$ cat src/rtl/yapp_chan_pkg.sv
// Shared types for the YAPP channel receiver: FSM states, header layout, FIFO entry layout.
// No logic and no timing of its own.
package yapp_chan_pkg;

    localparam int MAX_LEN = 63;

    typedef enum logic [1:0] {
        IDLE    = 2'd0,
        PAYLOAD = 2'd1,
        PARITY  = 2'd2,
        ABORT   = 2'd3
    } state_e;

    typedef struct packed {
        logic [5:0] len;
        logic [1:0] addr;
    } hdr_t;

    typedef struct packed {
        logic       eop;
        logic [7:0] dat;
    } entry_t;

    localparam entry_t RESYNC_ENTRY = '{eop: 1'b1, dat: 8'h00};

endpackage

$ cat src/rtl/yapp_chan_rx_if.sv
// Router-facing byte channel, FIFO read port and packet status of one YAPP receive channel.
// slave = receiver view, master = router/reader view.
interface yapp_chan_rx_if;

    logic [7:0]  data;
    logic        data_vld;
    logic        suspend;
    logic        rd_en;
    logic [8:0]  rd_data;
    logic        rd_empty;
    logic        pkt_done;
    logic [5:0]  pkt_len;
    logic        pkt_par_err;
    logic        pkt_addr_err;
    logic        pkt_abort;
    logic [15:0] pkt_count;
    logic [15:0] err_count;
    logic        overflow;

    modport slave (
        input  data, data_vld, rd_en,
        output suspend, rd_data, rd_empty, pkt_done, pkt_len, pkt_par_err,
               pkt_addr_err, pkt_abort, pkt_count, err_count, overflow
    );

    modport master (
        output data, data_vld, rd_en,
        input  suspend, rd_data, rd_empty, pkt_done, pkt_len, pkt_par_err,
               pkt_addr_err, pkt_abort, pkt_count, err_count, overflow
    );

endinterface

$ cat src/rtl/yapp_sync_fifo.sv
// Show-ahead synchronous FIFO; written data readable the next cycle.
// Writes while full and reads while empty are dropped; the caller throttles via count_o.
module yapp_sync_fifo #(
    parameter int WIDTH = 9,
    parameter int DEPTH = 64
) (
    input  logic                     clock,
    input  logic                     reset,
    input  logic                     wr_en_i,
    input  logic [WIDTH-1:0]         wr_dat_i,
    input  logic                     rd_en_i,
    output logic [WIDTH-1:0]         rd_dat_o,
    output logic                     empty_o,
    output logic                     full_o,
    output logic [$clog2(DEPTH):0]   count_o
);

    localparam int AW = $clog2(DEPTH);

    logic [WIDTH-1:0] mem_q [DEPTH];
    logic [AW-1:0]    wr_ptr_q, rd_ptr_q;
    logic [AW:0]      count_q;
    logic             wr_fire, rd_fire;

    assign empty_o  = (count_q == '0);
    assign full_o   = (count_q == (AW+1)'(DEPTH));
    assign count_o  = count_q;
    assign rd_dat_o = mem_q[rd_ptr_q];
    assign wr_fire  = wr_en_i && !full_o;
    assign rd_fire  = rd_en_i && !empty_o;

    always_ff @(posedge clock) begin
        if (wr_fire) begin
            mem_q[wr_ptr_q] <= wr_dat_i;
        end
    end

    // Pointers are power-of-2 wide, so wrap mod DEPTH falls out of the arithmetic.
    always_ff @(posedge clock) begin
        if (reset) begin
            wr_ptr_q <= '0;
            rd_ptr_q <= '0;
            count_q  <= '0;
        end else begin
            if (wr_fire) wr_ptr_q <= wr_ptr_q + AW'(1);
            if (rd_fire) rd_ptr_q <= rd_ptr_q + AW'(1);
            if (wr_fire && !rd_fire)      count_q <= count_q + (AW+1)'(1);
            else if (rd_fire && !wr_fire) count_q <= count_q - (AW+1)'(1);
        end
    end

endmodule

$ cat src/rtl/yapp_chan_rx.sv
// YAPP channel receiver: parses header/payload/parity, buffers bytes with eop marks, counts packets.
// Byte accepted same cycle it is seen; suspend is registered and asserts at <= SUSP_MARGIN free entries.
module yapp_chan_rx
    import yapp_chan_pkg::*;
#(
    parameter int         DEPTH       = 64,
    parameter logic [1:0] CHAN_ADDR   = 2'd0,
    parameter int         SUSP_MARGIN = 4,
    parameter int         TIMEOUT     = 255
) (
    input  logic           clock,
    input  logic           reset,
    yapp_chan_rx_if.slave  chan
);

    localparam int CW = $clog2(DEPTH) + 1;
    localparam int TW = $clog2(TIMEOUT + 1);

    state_e      state_q;
    hdr_t        hdr_q;
    logic [5:0]  rem_q;
    logic [7:0]  par_q;
    logic [TW-1:0] idle_q;
    logic        suspend_q, overflow_q, pkt_done_q;
    logic [5:0]  pkt_len_q;
    logic        pkt_par_err_q, pkt_addr_err_q, pkt_abort_q;
    logic [15:0] pkt_count_q, err_count_q;

    logic          accept, fifo_full, fifo_empty, wr_en, wr_fire, rd_fire;
    logic [8:0]    wr_dat;
    logic [CW-1:0] fifo_cnt, cnt_d;
    logic          in_pkt, idle_cyc, timeout_hit, ovf_accept, to_abort, suspend_d;
    logic          fin_vld, fin_par, fin_abort, fin_addr;

    assign accept      = chan.data_vld && !suspend_q;
    assign in_pkt      = (state_q == PAYLOAD) || (state_q == PARITY);
    assign idle_cyc    = in_pkt && !chan.data_vld && !suspend_q;
    assign timeout_hit = idle_cyc && (idle_q == TW'(TIMEOUT - 1));
    assign ovf_accept  = accept && fifo_full && (state_q != ABORT);
    assign to_abort    = ovf_accept || timeout_hit || ((state_q == ABORT) && fifo_full);
    assign fin_addr    = (hdr_q.addr != CHAN_ADDR);

    always_comb begin
        wr_en     = 1'b0;
        wr_dat    = {1'b0, chan.data};
        fin_vld   = 1'b0;
        fin_par   = 1'b0;
        fin_abort = 1'b0;
        if (state_q == ABORT) begin
            wr_en     = !fifo_full;
            wr_dat    = RESYNC_ENTRY;
            fin_vld   = !fifo_full;
            fin_abort = 1'b1;
        end else if (accept) begin
            wr_en  = 1'b1;
            wr_dat = {state_q == PARITY, chan.data};
            if (state_q == PARITY && !fifo_full) begin
                fin_vld = 1'b1;
                fin_par = (chan.data != par_q);
            end
        end
    end

    assign wr_fire = wr_en && !fifo_full;
    assign rd_fire = chan.rd_en && !fifo_empty;

    always_comb begin
        cnt_d = fifo_cnt;
        if (wr_fire && !rd_fire)      cnt_d = fifo_cnt + CW'(1);
        else if (rd_fire && !wr_fire) cnt_d = fifo_cnt - CW'(1);
    end

    // Suspend also covers the ABORT cycle so the resync entry never competes with a router byte.
    assign suspend_d = ((DEPTH - int'(cnt_d)) <= SUSP_MARGIN) || to_abort;

    always_ff @(posedge clock) begin
        if (reset) begin
            state_q        <= IDLE;
            hdr_q          <= '0;
            rem_q          <= '0;
            par_q          <= '0;
            idle_q         <= '0;
            suspend_q      <= 1'b0;
            overflow_q     <= 1'b0;
            pkt_done_q     <= 1'b0;
            pkt_len_q      <= '0;
            pkt_par_err_q  <= 1'b0;
            pkt_addr_err_q <= 1'b0;
            pkt_abort_q    <= 1'b0;
            pkt_count_q    <= '0;
            err_count_q    <= '0;
        end else begin
            suspend_q  <= suspend_d;
            pkt_done_q <= fin_vld;
            if (ovf_accept) overflow_q <= 1'b1;

            if (!in_pkt || accept || suspend_q || timeout_hit) idle_q <= '0;
            else if (idle_cyc)                                 idle_q <= idle_q + TW'(1);

            if (fin_vld) begin
                pkt_len_q      <= hdr_q.len;
                pkt_par_err_q  <= fin_par;
                pkt_addr_err_q <= fin_addr;
                pkt_abort_q    <= fin_abort;
                pkt_count_q    <= pkt_count_q + 16'd1;
                if (fin_par || fin_addr || fin_abort) err_count_q <= err_count_q + 16'd1;
            end

            case (state_q)
                IDLE: if (accept) begin
                    hdr_q <= hdr_t'(chan.data);
                    par_q <= chan.data;
                    rem_q <= chan.data[7:2];
                    if (ovf_accept)               state_q <= ABORT;
                    else if (chan.data[7:2] == 0) state_q <= PARITY;
                    else                          state_q <= PAYLOAD;
                end
                PAYLOAD: begin
                    if (ovf_accept || timeout_hit) state_q <= ABORT;
                    else if (accept) begin
                        par_q <= par_q ^ chan.data;
                        rem_q <= rem_q - 6'd1;
                        if (rem_q == 6'd1) state_q <= PARITY;
                    end
                end
                PARITY: begin
                    if (ovf_accept || timeout_hit) state_q <= ABORT;
                    else if (accept)               state_q <= IDLE;
                end
                ABORT: if (!fifo_full) state_q <= IDLE;
                default: state_q <= IDLE;
            endcase
        end
    end

    yapp_sync_fifo #(.WIDTH(9), .DEPTH(DEPTH)) u_fifo (
        .clock    (clock),
        .reset    (reset),
        .wr_en_i  (wr_en),
        .wr_dat_i (wr_dat),
        .rd_en_i  (chan.rd_en),
        .rd_dat_o (chan.rd_data),
        .empty_o  (fifo_empty),
        .full_o   (fifo_full),
        .count_o  (fifo_cnt)
    );

    assign chan.rd_empty     = fifo_empty;
    assign chan.suspend      = suspend_q;
    assign chan.pkt_done     = pkt_done_q;
    assign chan.pkt_len      = pkt_len_q;
    assign chan.pkt_par_err  = pkt_par_err_q;
    assign chan.pkt_addr_err = pkt_addr_err_q;
    assign chan.pkt_abort    = pkt_abort_q;
    assign chan.pkt_count    = pkt_count_q;
    assign chan.err_count    = err_count_q;
    assign chan.overflow     = overflow_q;

endmodule

$ cat src/flat_wrapper.sv
// flat-port wrapper written by rule: the top's interface ports become plain ports
module yapp_chan_rx_flat import yapp_chan_pkg::*;
#(
    parameter int         DEPTH       = 64,
    parameter logic [1:0] CHAN_ADDR   = 2'd0,
    parameter int         SUSP_MARGIN = 4,
    parameter int         TIMEOUT     = 255
)
  (clock, reset, chan_data, chan_data_vld, chan_rd_en, chan_suspend, chan_rd_data, chan_rd_empty, chan_pkt_done, chan_pkt_len, chan_pkt_par_err, chan_pkt_addr_err, chan_pkt_abort, chan_pkt_count, chan_err_count, chan_overflow);
  yapp_chan_rx_if chan_i ();
  input  logic clock;
  input  logic reset;
  input wire logic [$bits(chan_i.data)-1:0] chan_data;
  input wire logic [$bits(chan_i.data_vld)-1:0] chan_data_vld;
  input wire logic [$bits(chan_i.rd_en)-1:0] chan_rd_en;
  output wire logic [$bits(chan_i.suspend)-1:0] chan_suspend;
  output wire logic [$bits(chan_i.rd_data)-1:0] chan_rd_data;
  output wire logic [$bits(chan_i.rd_empty)-1:0] chan_rd_empty;
  output wire logic [$bits(chan_i.pkt_done)-1:0] chan_pkt_done;
  output wire logic [$bits(chan_i.pkt_len)-1:0] chan_pkt_len;
  output wire logic [$bits(chan_i.pkt_par_err)-1:0] chan_pkt_par_err;
  output wire logic [$bits(chan_i.pkt_addr_err)-1:0] chan_pkt_addr_err;
  output wire logic [$bits(chan_i.pkt_abort)-1:0] chan_pkt_abort;
  output wire logic [$bits(chan_i.pkt_count)-1:0] chan_pkt_count;
  output wire logic [$bits(chan_i.err_count)-1:0] chan_err_count;
  output wire logic [$bits(chan_i.overflow)-1:0] chan_overflow;
  assign chan_i.data = chan_data;
  assign chan_i.data_vld = chan_data_vld;
  assign chan_i.rd_en = chan_rd_en;
  assign chan_suspend = chan_i.suspend;
  assign chan_rd_data = chan_i.rd_data;
  assign chan_rd_empty = chan_i.rd_empty;
  assign chan_pkt_done = chan_i.pkt_done;
  assign chan_pkt_len = chan_i.pkt_len;
  assign chan_pkt_par_err = chan_i.pkt_par_err;
  assign chan_pkt_addr_err = chan_i.pkt_addr_err;
  assign chan_pkt_abort = chan_i.pkt_abort;
  assign chan_pkt_count = chan_i.pkt_count;
  assign chan_err_count = chan_i.err_count;
  assign chan_overflow = chan_i.overflow;
  yapp_chan_rx #(.DEPTH(DEPTH), .CHAN_ADDR(CHAN_ADDR), .SUSP_MARGIN(SUSP_MARGIN), .TIMEOUT(TIMEOUT)) u_core (.clock(clock), .reset(reset), .chan(chan_i));
endmodule
$ cat config.mk
export PLATFORM = ihp-sg13g2
export DESIGN_NAME = yapp_chan_rx_flat
export DESIGN_NICKNAME = d
export VERILOG_FILES = /design/src/rtl/yapp_chan_pkg.sv /design/src/rtl/yapp_chan_rx_if.sv /design/src/rtl/yapp_sync_fifo.sv /design/src/rtl/yapp_chan_rx.sv /design/src/flat_wrapper.sv
export SDC_FILE = /design/constraint.sdc
export NUM_CORES = 1
export LEC_CHECK = 0
export BUFFER_PORTS_ARGS = -buffer_cell sg13g2_buf_2
export CAP_MARGIN = 30
export CORE_MARGIN = 35
export CORE_UTILIZATION = 45
export CTS_CLUSTER_DIAMETER = 200
export DETAILED_ROUTE_END_ITERATION = 7
export PLACE_DENSITY_LB_ADDON = 0.08
export SETUP_SLACK_MARGIN = 0.3
export SYNTH_ARGS = -nofsm -noshare
export SYNTH_HDL_FRONTEND = slang
export SYNTH_HIERARCHICAL = 1
export SYNTH_SLANG_ARGS = --single-unit
$ cat constraint.sdc
create_clock -name clock -period 2.1 [get_ports clock]
set_input_delay 0.105 -clock clock [delete_from_list [all_inputs] [get_ports clock]]
set_output_delay 0.105 -clock clock [all_outputs]
set_load 0.03 [all_outputs]
==> results of run 1 <==
stage by stage:
| step | worst slack (ns) | hold slack, ns |
|---|---|---|
| after global placement | 0.0160 | 0.272 |
| final | 0.144 | 0.105 |
| after global routing | -0.0237 | 0.0746 |
| after detailed placement | 0.0425 | 0.274 |
| after floorplan | 0.301 | 0.211 |
| after CTS | 0.0132 | 0.0371 |
logic make-up after synthesis:
logic type                share of synthesized area
xor gates and xnor gates                    0.00935
buffers and inverters                        0.0629
AOI/OAI and AO/OA                            0.0342
muxes                                         0.276
and+or+nand+nor                              0.0695
other                                      0.000240
DFF                                           0.548
power by group through the flow:
stage	Combinational, uW	Clock [uW]	Sequential [uW]
floorplan	3740	0	18700
global placement	5140	0	18800
detailed placement	5180	0	18800
CTS	5670	11900	18700
global route	6250	12400	18700
finish	5800	11800	18700
worst max-delay path, cell delays in order, from the launching register on:
cell,delay [ns]
dfrbpq_2,0.29
buf_2,0.18
buf_2,0.16
mux4_1,0.16
mux4_1,0.23
a22oi_1,0.17
o21ai_1,0.16
buf_2,0.16
registers in the layout (all words and copies together), names as in the netlist, named ones only:
signal,flops
u_core/chan.pkt_done,1
u_core/chan.pkt_abort,1
u_core/u_fifo/wr_ptr_q,6
u_core/hdr_q,8
u_core/chan.suspend,1
u_core/u_fifo/count_o,7
u_core/par_q,8
u_core/u_fifo/mem_q,576
u_core/chan.overflow,1
u_core/chan.pkt_count,16
u_core/chan.err_count,16
u_core/chan.pkt_addr_err,1
u_core/chan.pkt_len,6
u_core/u_fifo/rd_ptr_q,6
u_core/idle_q,8
u_core/rem_q,6
u_core/state_q,2
u_core/chan.pkt_par_err,1
Yosys cell counts, drive strengths merged:
library cell / n / area share
dlygate4sd2: 5 / 0.0012
inv: 26 / 0.0025
and2: 24 / 0.0036
tiehi: 2 / 0.00024
or4: 2 / 0.00048
nand2b: 27 / 0.0045
and3: 3 / 0.00063
nand4: 18 / 0.0032
dfrbpq: 677 / 0.55
nand2: 113 / 0.014
or3: 9 / 0.0019
a21oi: 76 / 0.012
buf: 258 / 0.059
mux4: 152 / 0.096
o21ai: 65 / 0.0097
and4: 6 / 0.0014
a22oi: 51 / 0.0091
xnor2: 26 / 0.0062
a221oi: 4 / 0.00096
xor2: 13 / 0.0031
nor2b: 27 / 0.0040
nand3b: 4 / 0.00084
a21o: 10 / 0.0021
nand3: 29 / 0.0043
mux2: 602 / 0.18
nor2: 154 / 0.020
nor4: 19 / 0.0043
or2: 8 / 0.0013
nor3: 31 / 0.0048
cell type report:
class                           count  share of cell area
Sequential cell                   677               0.450
Inverter                           26             0.00212
Timing Repair Buffer              509              0.0884
Clock buffer                      114              0.0699
Tie cell                          677              0.0667
Multi-Input combinational cell   1473               0.323
layer usage:
layer   routed length [um]  vias to the layer above  track usage  part of all wire
Metal2               64600                     9726        0.195              0.53
Metal1                   -                    10837            -                 -
Metal3               57000                      246        0.140              0.46
Metal5                   0                        -            0                 0
Metal4                1450                        0            0             0.012
final timing paths:
path / from / end / slack, ns / cells after the start
worst min register to register: u_core/idle_q[0]$_SDFFE_PP0P_ / u_core/idle_q[0]$_SDFFE_PP0P_ / 0.28 / 1
worst max register to register: u_core/u_fifo/count_o[2]$_SDFFE_PP0P_ / u_core/u_fifo/mem_q[47][5]$_DFFE_PP_ / 0.33 / 15
worst min-delay path: reset / u_core/u_fifo/count_o[0]$_SDFFE_PP0P_ / 0.11 / 3
worst max-delay path: flop / chan_rd_data[3] / 0.14 / 7
repair_timing:
item	4_1_cts	5_1_grt
hold buffers	8	0
setup endpoints to repair	510	275
pin swaps	38	26
setup buffers	33	50
resized for setup	139	113
endpoints found under the hold margin	18	0
==> impl_metrics.json, run 1 <==
{
  "fin_setup_tns_ns": 0,
  "worstSetupPathType": "reg2out",
  "period_minus_slack_ns": 1.96,
  "die_x_um": 437,
  "dp_hpwl_mm": 91.9,
  "crit_required_ns": 2.00,
  "switching_share": 0.198,
  "synth.avg_cell_area_sq_um": 24.8,
  "seqCellArea_sq_um": 33200,
  "numCtsBuffers": 102,
  "hold_class": "in2reg",
  "maxSlewViolCount": 0,
  "place_inst": 3271,
  "fin_util": 0.554,
  "clkSlewWorstSetupHoldPaths_ns": 0.03,
  "grt_pass1_vias": 22655,
  "grt_max_degree": 17,
  "grt_first_pass_wirelength_mm": 180,
  "grt_use_total": 0.0826,
  "final_cells": 3476,
  "antenna_found_initial": 0,
  "ctsLongestPathBuffers": 3,
  "layout_commonest_cell": "tiehi",
  "htree_levels": 4,
  "skew_ns": 0.0381,
  "finalCritPeriodShare": 0.931,
  "die_h_um": 437,
  "drive_gt1_frac": 0.146,
  "p_clk_frac": 0.325,
  "root_buffer": "buf_16",
  "multi_input_area_sq_um": 23800,
  "cts_sinks": 677,
  "finalHoldViolCount": 0,
  "ant_nets": 0,
  "crit_fanout": 8,
  "maxCapViolCount": 0,
  "cp.arrival_ns": 1.85,
  "wl_per_cell_um": 35.4,
  "drc": 0,
  "p_per_area_nw_per_um2": 492,
  "yosysWarnings": 5,
  "final_cell_mix": "tiehi (677), dfrbpq_1 (666), mux2_1 (602)",
  "violations": "max-fanout violations",
  "place_area_sq_um": 65900,
  "fillers": 6750,
  "end_kind": "output pin",
  "combPwrFrac": 0.160,
  "fp-row-count": 96,
  "synthToLayoutAreaGrowth_pct": 21.7,
  "status": "finished, violations left",
  "ys_seq_area_frac": 0.548,
  "maxSlewHeadroom": 0.784,
  "tritoncts": "done",
  "num_antenna_cells": 0,
  "syn_area_sq_um": 60600,
  "synth-seq-cells": 677,
  "tightest_slew_ns": 0.541,
  "gr-total-overflow": 0,
  "first_iter_violations": 898,
  "p_leak_uw": 4.23,
  "first_pass_iters": 4,
  "port_buffers": 65,
  "ir_worst_vdd_mv": 7.64,
  "nets": 3478,
  "fanout_violations": 1,
  "initial_core_util": 0.455,
  "io-pin-count": 66,
  "max_freq_ghz": 0.511,
  "rsz0062_at_grt": "true",
  "place_congestion": 0.476,
  "wl_mm": 123,
  "tapCellCount": 0,
  "vias": 20809,
  "core_sq_um": 133000,
  "seq_power_share": 0.515,
  "finalInstanceArea_sq_um": 73700,
  "finalSetupViolations": 0,
  "dieArea_sq_um": 191000,
  "synth_cells": 2441,
  "routed_via_density": 5.99,
  "startpoint_type": "flop",
  "clock_latency_ns": 0.37,
  "synth.distinct_cells": 41,
  "intPower_uw": 29100,
  "switching_power_uw": 7200,
  "p_total_uw": 36300
}
Note: power is estimated with default switching activity, not from simulation.
==> run 2, diff against run 1 <==
Settings changed: RECOVER_POWER set to 50.
==> run 2 against run 1 <==
Against the previous run: the run still ends with max-fanout violations unresolved; non-clock buffer count stayed put; critical endpoint is now u_core/u_fifo/mem_q[63][7]$_DFFE_PP_; design area is 0.60% lower; total power is 0.24% lower.
==> impl_metrics.json, run 2 (synthesis results as in run 1) <==
{
  "first_iter_violations": 854,
  "p_leak_uw": 4.24,
  "drc": 0,
  "root_buffer": "buf_16",
  "cp_common_cell": "buf_1",
  "tapCellCount": 0,
  "path_cells": "nor4_1 > nand3_1 > buf_1 > inv_8 > nor2b_1 > nand2_2 > o21ai_1 > buf_1 > nand2_1 > nand2b_1 > buf_8 > nor3_1 > buf_8 > buf_1 > mux2_1",
  "gr-total-overflow": 0,
  "period_minus_slack_ns": 2.01,
  "die_x_um": 437,
  "core_sq_um": 133000,
  "status": "finished, violations left",
  "fp-row-count": 96,
  "antenna_found_initial": 0,
  "ant_nets": 0,
  "cts_sinks": 677,
  "rsz0062_at_grt": "true",
  "violations": "max-fanout violations",
  "dp_hpwl_mm": 91.9,
  "dieArea_sq_um": 191000,
  "ir_worst_vdd_mv": 8.24,
  "drive_gt1_frac": 0.115,
  "place_congestion": 0.476,
  "worstHoldStart": "reset",
  "place_area_sq_um": 65900,
  "initial_core_util": 0.455,
  "finalCritPeriodShare": 0.955,
  "wl_metal4_mm": 1.49,
  "vias": 20826,
  "worstSetupPathType": "reg2reg",
  "cp.arrival_ns": 2.25,
  "fillers": 6804,
  "maxCapViolCount": 0,
  "num_antenna_cells": 0,
  "reg2reg_from": "u_core/u_fifo/count_o[4]$_SDFFE_PP0P_",
  "crit_path_max_incr_delay_ns": 0.23,
  "tritoncts": "done",
  "numCtsBuffers": 102,
  "wl_mm": 123,
  "hold_class": "in2reg",
  "grt_pass1_vias": 22655,
  "clock_latency_ns": 0.37,
  "wl_per_cell_um": 35.4,
  "first_pass_iters": 5,
  "die_h_um": 437,
  "grt_max_degree": 17,
  "skew_ns": 0.0381,
  "synthToLayoutAreaGrowth_pct": 21.0,
  "crit_slowest_cell": "nand2b_1",
  "grt_first_pass_wirelength_mm": 180,
  "max_freq_ghz": 0.499,
  "maxSlewViolCount": 0,
  "startpoint_type": "flop",
  "p_per_area_nw_per_um2": 494,
  "end_kind": "flop",
  "finalHoldViolCount": 0,
  "fin_hold_ws_ns": 0.104,
  "fin_util": 0.551,
  "port_buffers": 65,
  "reg2reg_slack_ns": 0.09,
  "maxSlewHeadroom": 0.785,
  "critPathLaunch": "u_core/u_fifo/count_o[4]$_SDFFE_PP0P_",
  "clkSlewWorstSetupHoldPaths_ns": 0.03,
  "routed_via_density": 5.99,
  "final_cell_mix": "tiehi (677), dfrbpq_1 (667), mux2_1 (602)",
  "crit_fanout": 7,
  "grt_use_total": 0.0826,
  "ctsLongestPathBuffers": 3,
  "nets": 3478,
  "wl_metal2_mm": 64.5,
  "top_register": "u_core/u_fifo/mem_q",
  "crit_required_ns": 2.34,
  "finalSetupViolations": 0,
  "wl_metal3_mm": 57.0,
  "largest_reg_flops": 576,
  "finalInstanceArea_sq_um": 73300,
  "fanout_violations": 1,
  "io-pin-count": 66,
  "htree_levels": 4,
  "tightest_slew_ns": 0.539,
  "layout_commonest_cell": "tiehi"
}
## run 2: cell count changes in the layout (fill, tap and decap cells not counted), sizes merged
| cell | delta |
|---|---|
| dlygate4sd1 | +1 |
| buf | -1 |
## run 2: worst paths after layout
path | to | depth (start not counted)
max | u_core/u_fifo/mem_q[63][7]$_DFFE_PP_ | 15
min | u_core/u_fifo/count_o[0]$_SDFFE_PP0P_ | 3
max reg2reg | u_core/u_fifo/mem_q[63][7]$_DFFE_PP_ | 15
min reg2reg | u_core/idle_q[0]$_SDFFE_PP0P_ | 1
## run 2: area by class of cell
type / count / area [sq um] / area share
Tie cell: 677 / 4910 / 0.0671
Sequential cell: 677 / 33200 / 0.453
Multi-Input combinational cell: 1473 / 23600 / 0.322
Inverter: 26 / 156 / 0.00213
Timing Repair Buffer: 509 / 6270 / 0.0856
Clock buffer: 114 / 5150 / 0.0703
## run 2: worst max-delay path: cells and delay by family, from the launching register on
family / cells / cell delay (ns)
AND/OR/NAND/NOR: 7 / 0.75
buffers and inverters: 6 / 0.75
flip-flops: 1 / 0.18
multiplexers: 1 / 0.18
AO/OA/AOI/OAI: 1 / 0.04
## run 2: per-stage QoR
step                      power (uW)  worst slack [ns]  TNS (ns)  std cells
after floorplan                22500             0.301         0       3116
after global placement         24000            0.0160         0       3271
after detailed placement       24000            0.0425         0       3271
after CTS                      36300            0.0132         0       3426
after global routing           37300           -0.0361    -0.365       3476
final                          36200            0.0944         0       3476
## run 2: what timing repair did
item,in CTS,in global routing
pin swaps,38,26
endpoints found under the hold margin,18,0
cloned,0,0
gates resized for setup,139,113
setup endpoints to repair,510,275
hold buffers,8,0
setup buffers,33,50
## run 2: routing by layer
metal   share of wire  up-vias  GRT usage
Metal1              -    10836          -
Metal2           0.52     9760      0.195
Metal3           0.46      230      0.140
Metal4          0.012        0          0
Metal5              0        -          0
## run 2: power breakdown
group	switching, uW	total [uW]	internal [uW]
Clock	3980	11800	7840
Sequential	288	18700	18400
Combinational	2910	5710	2790
Total	7180	36200	29000
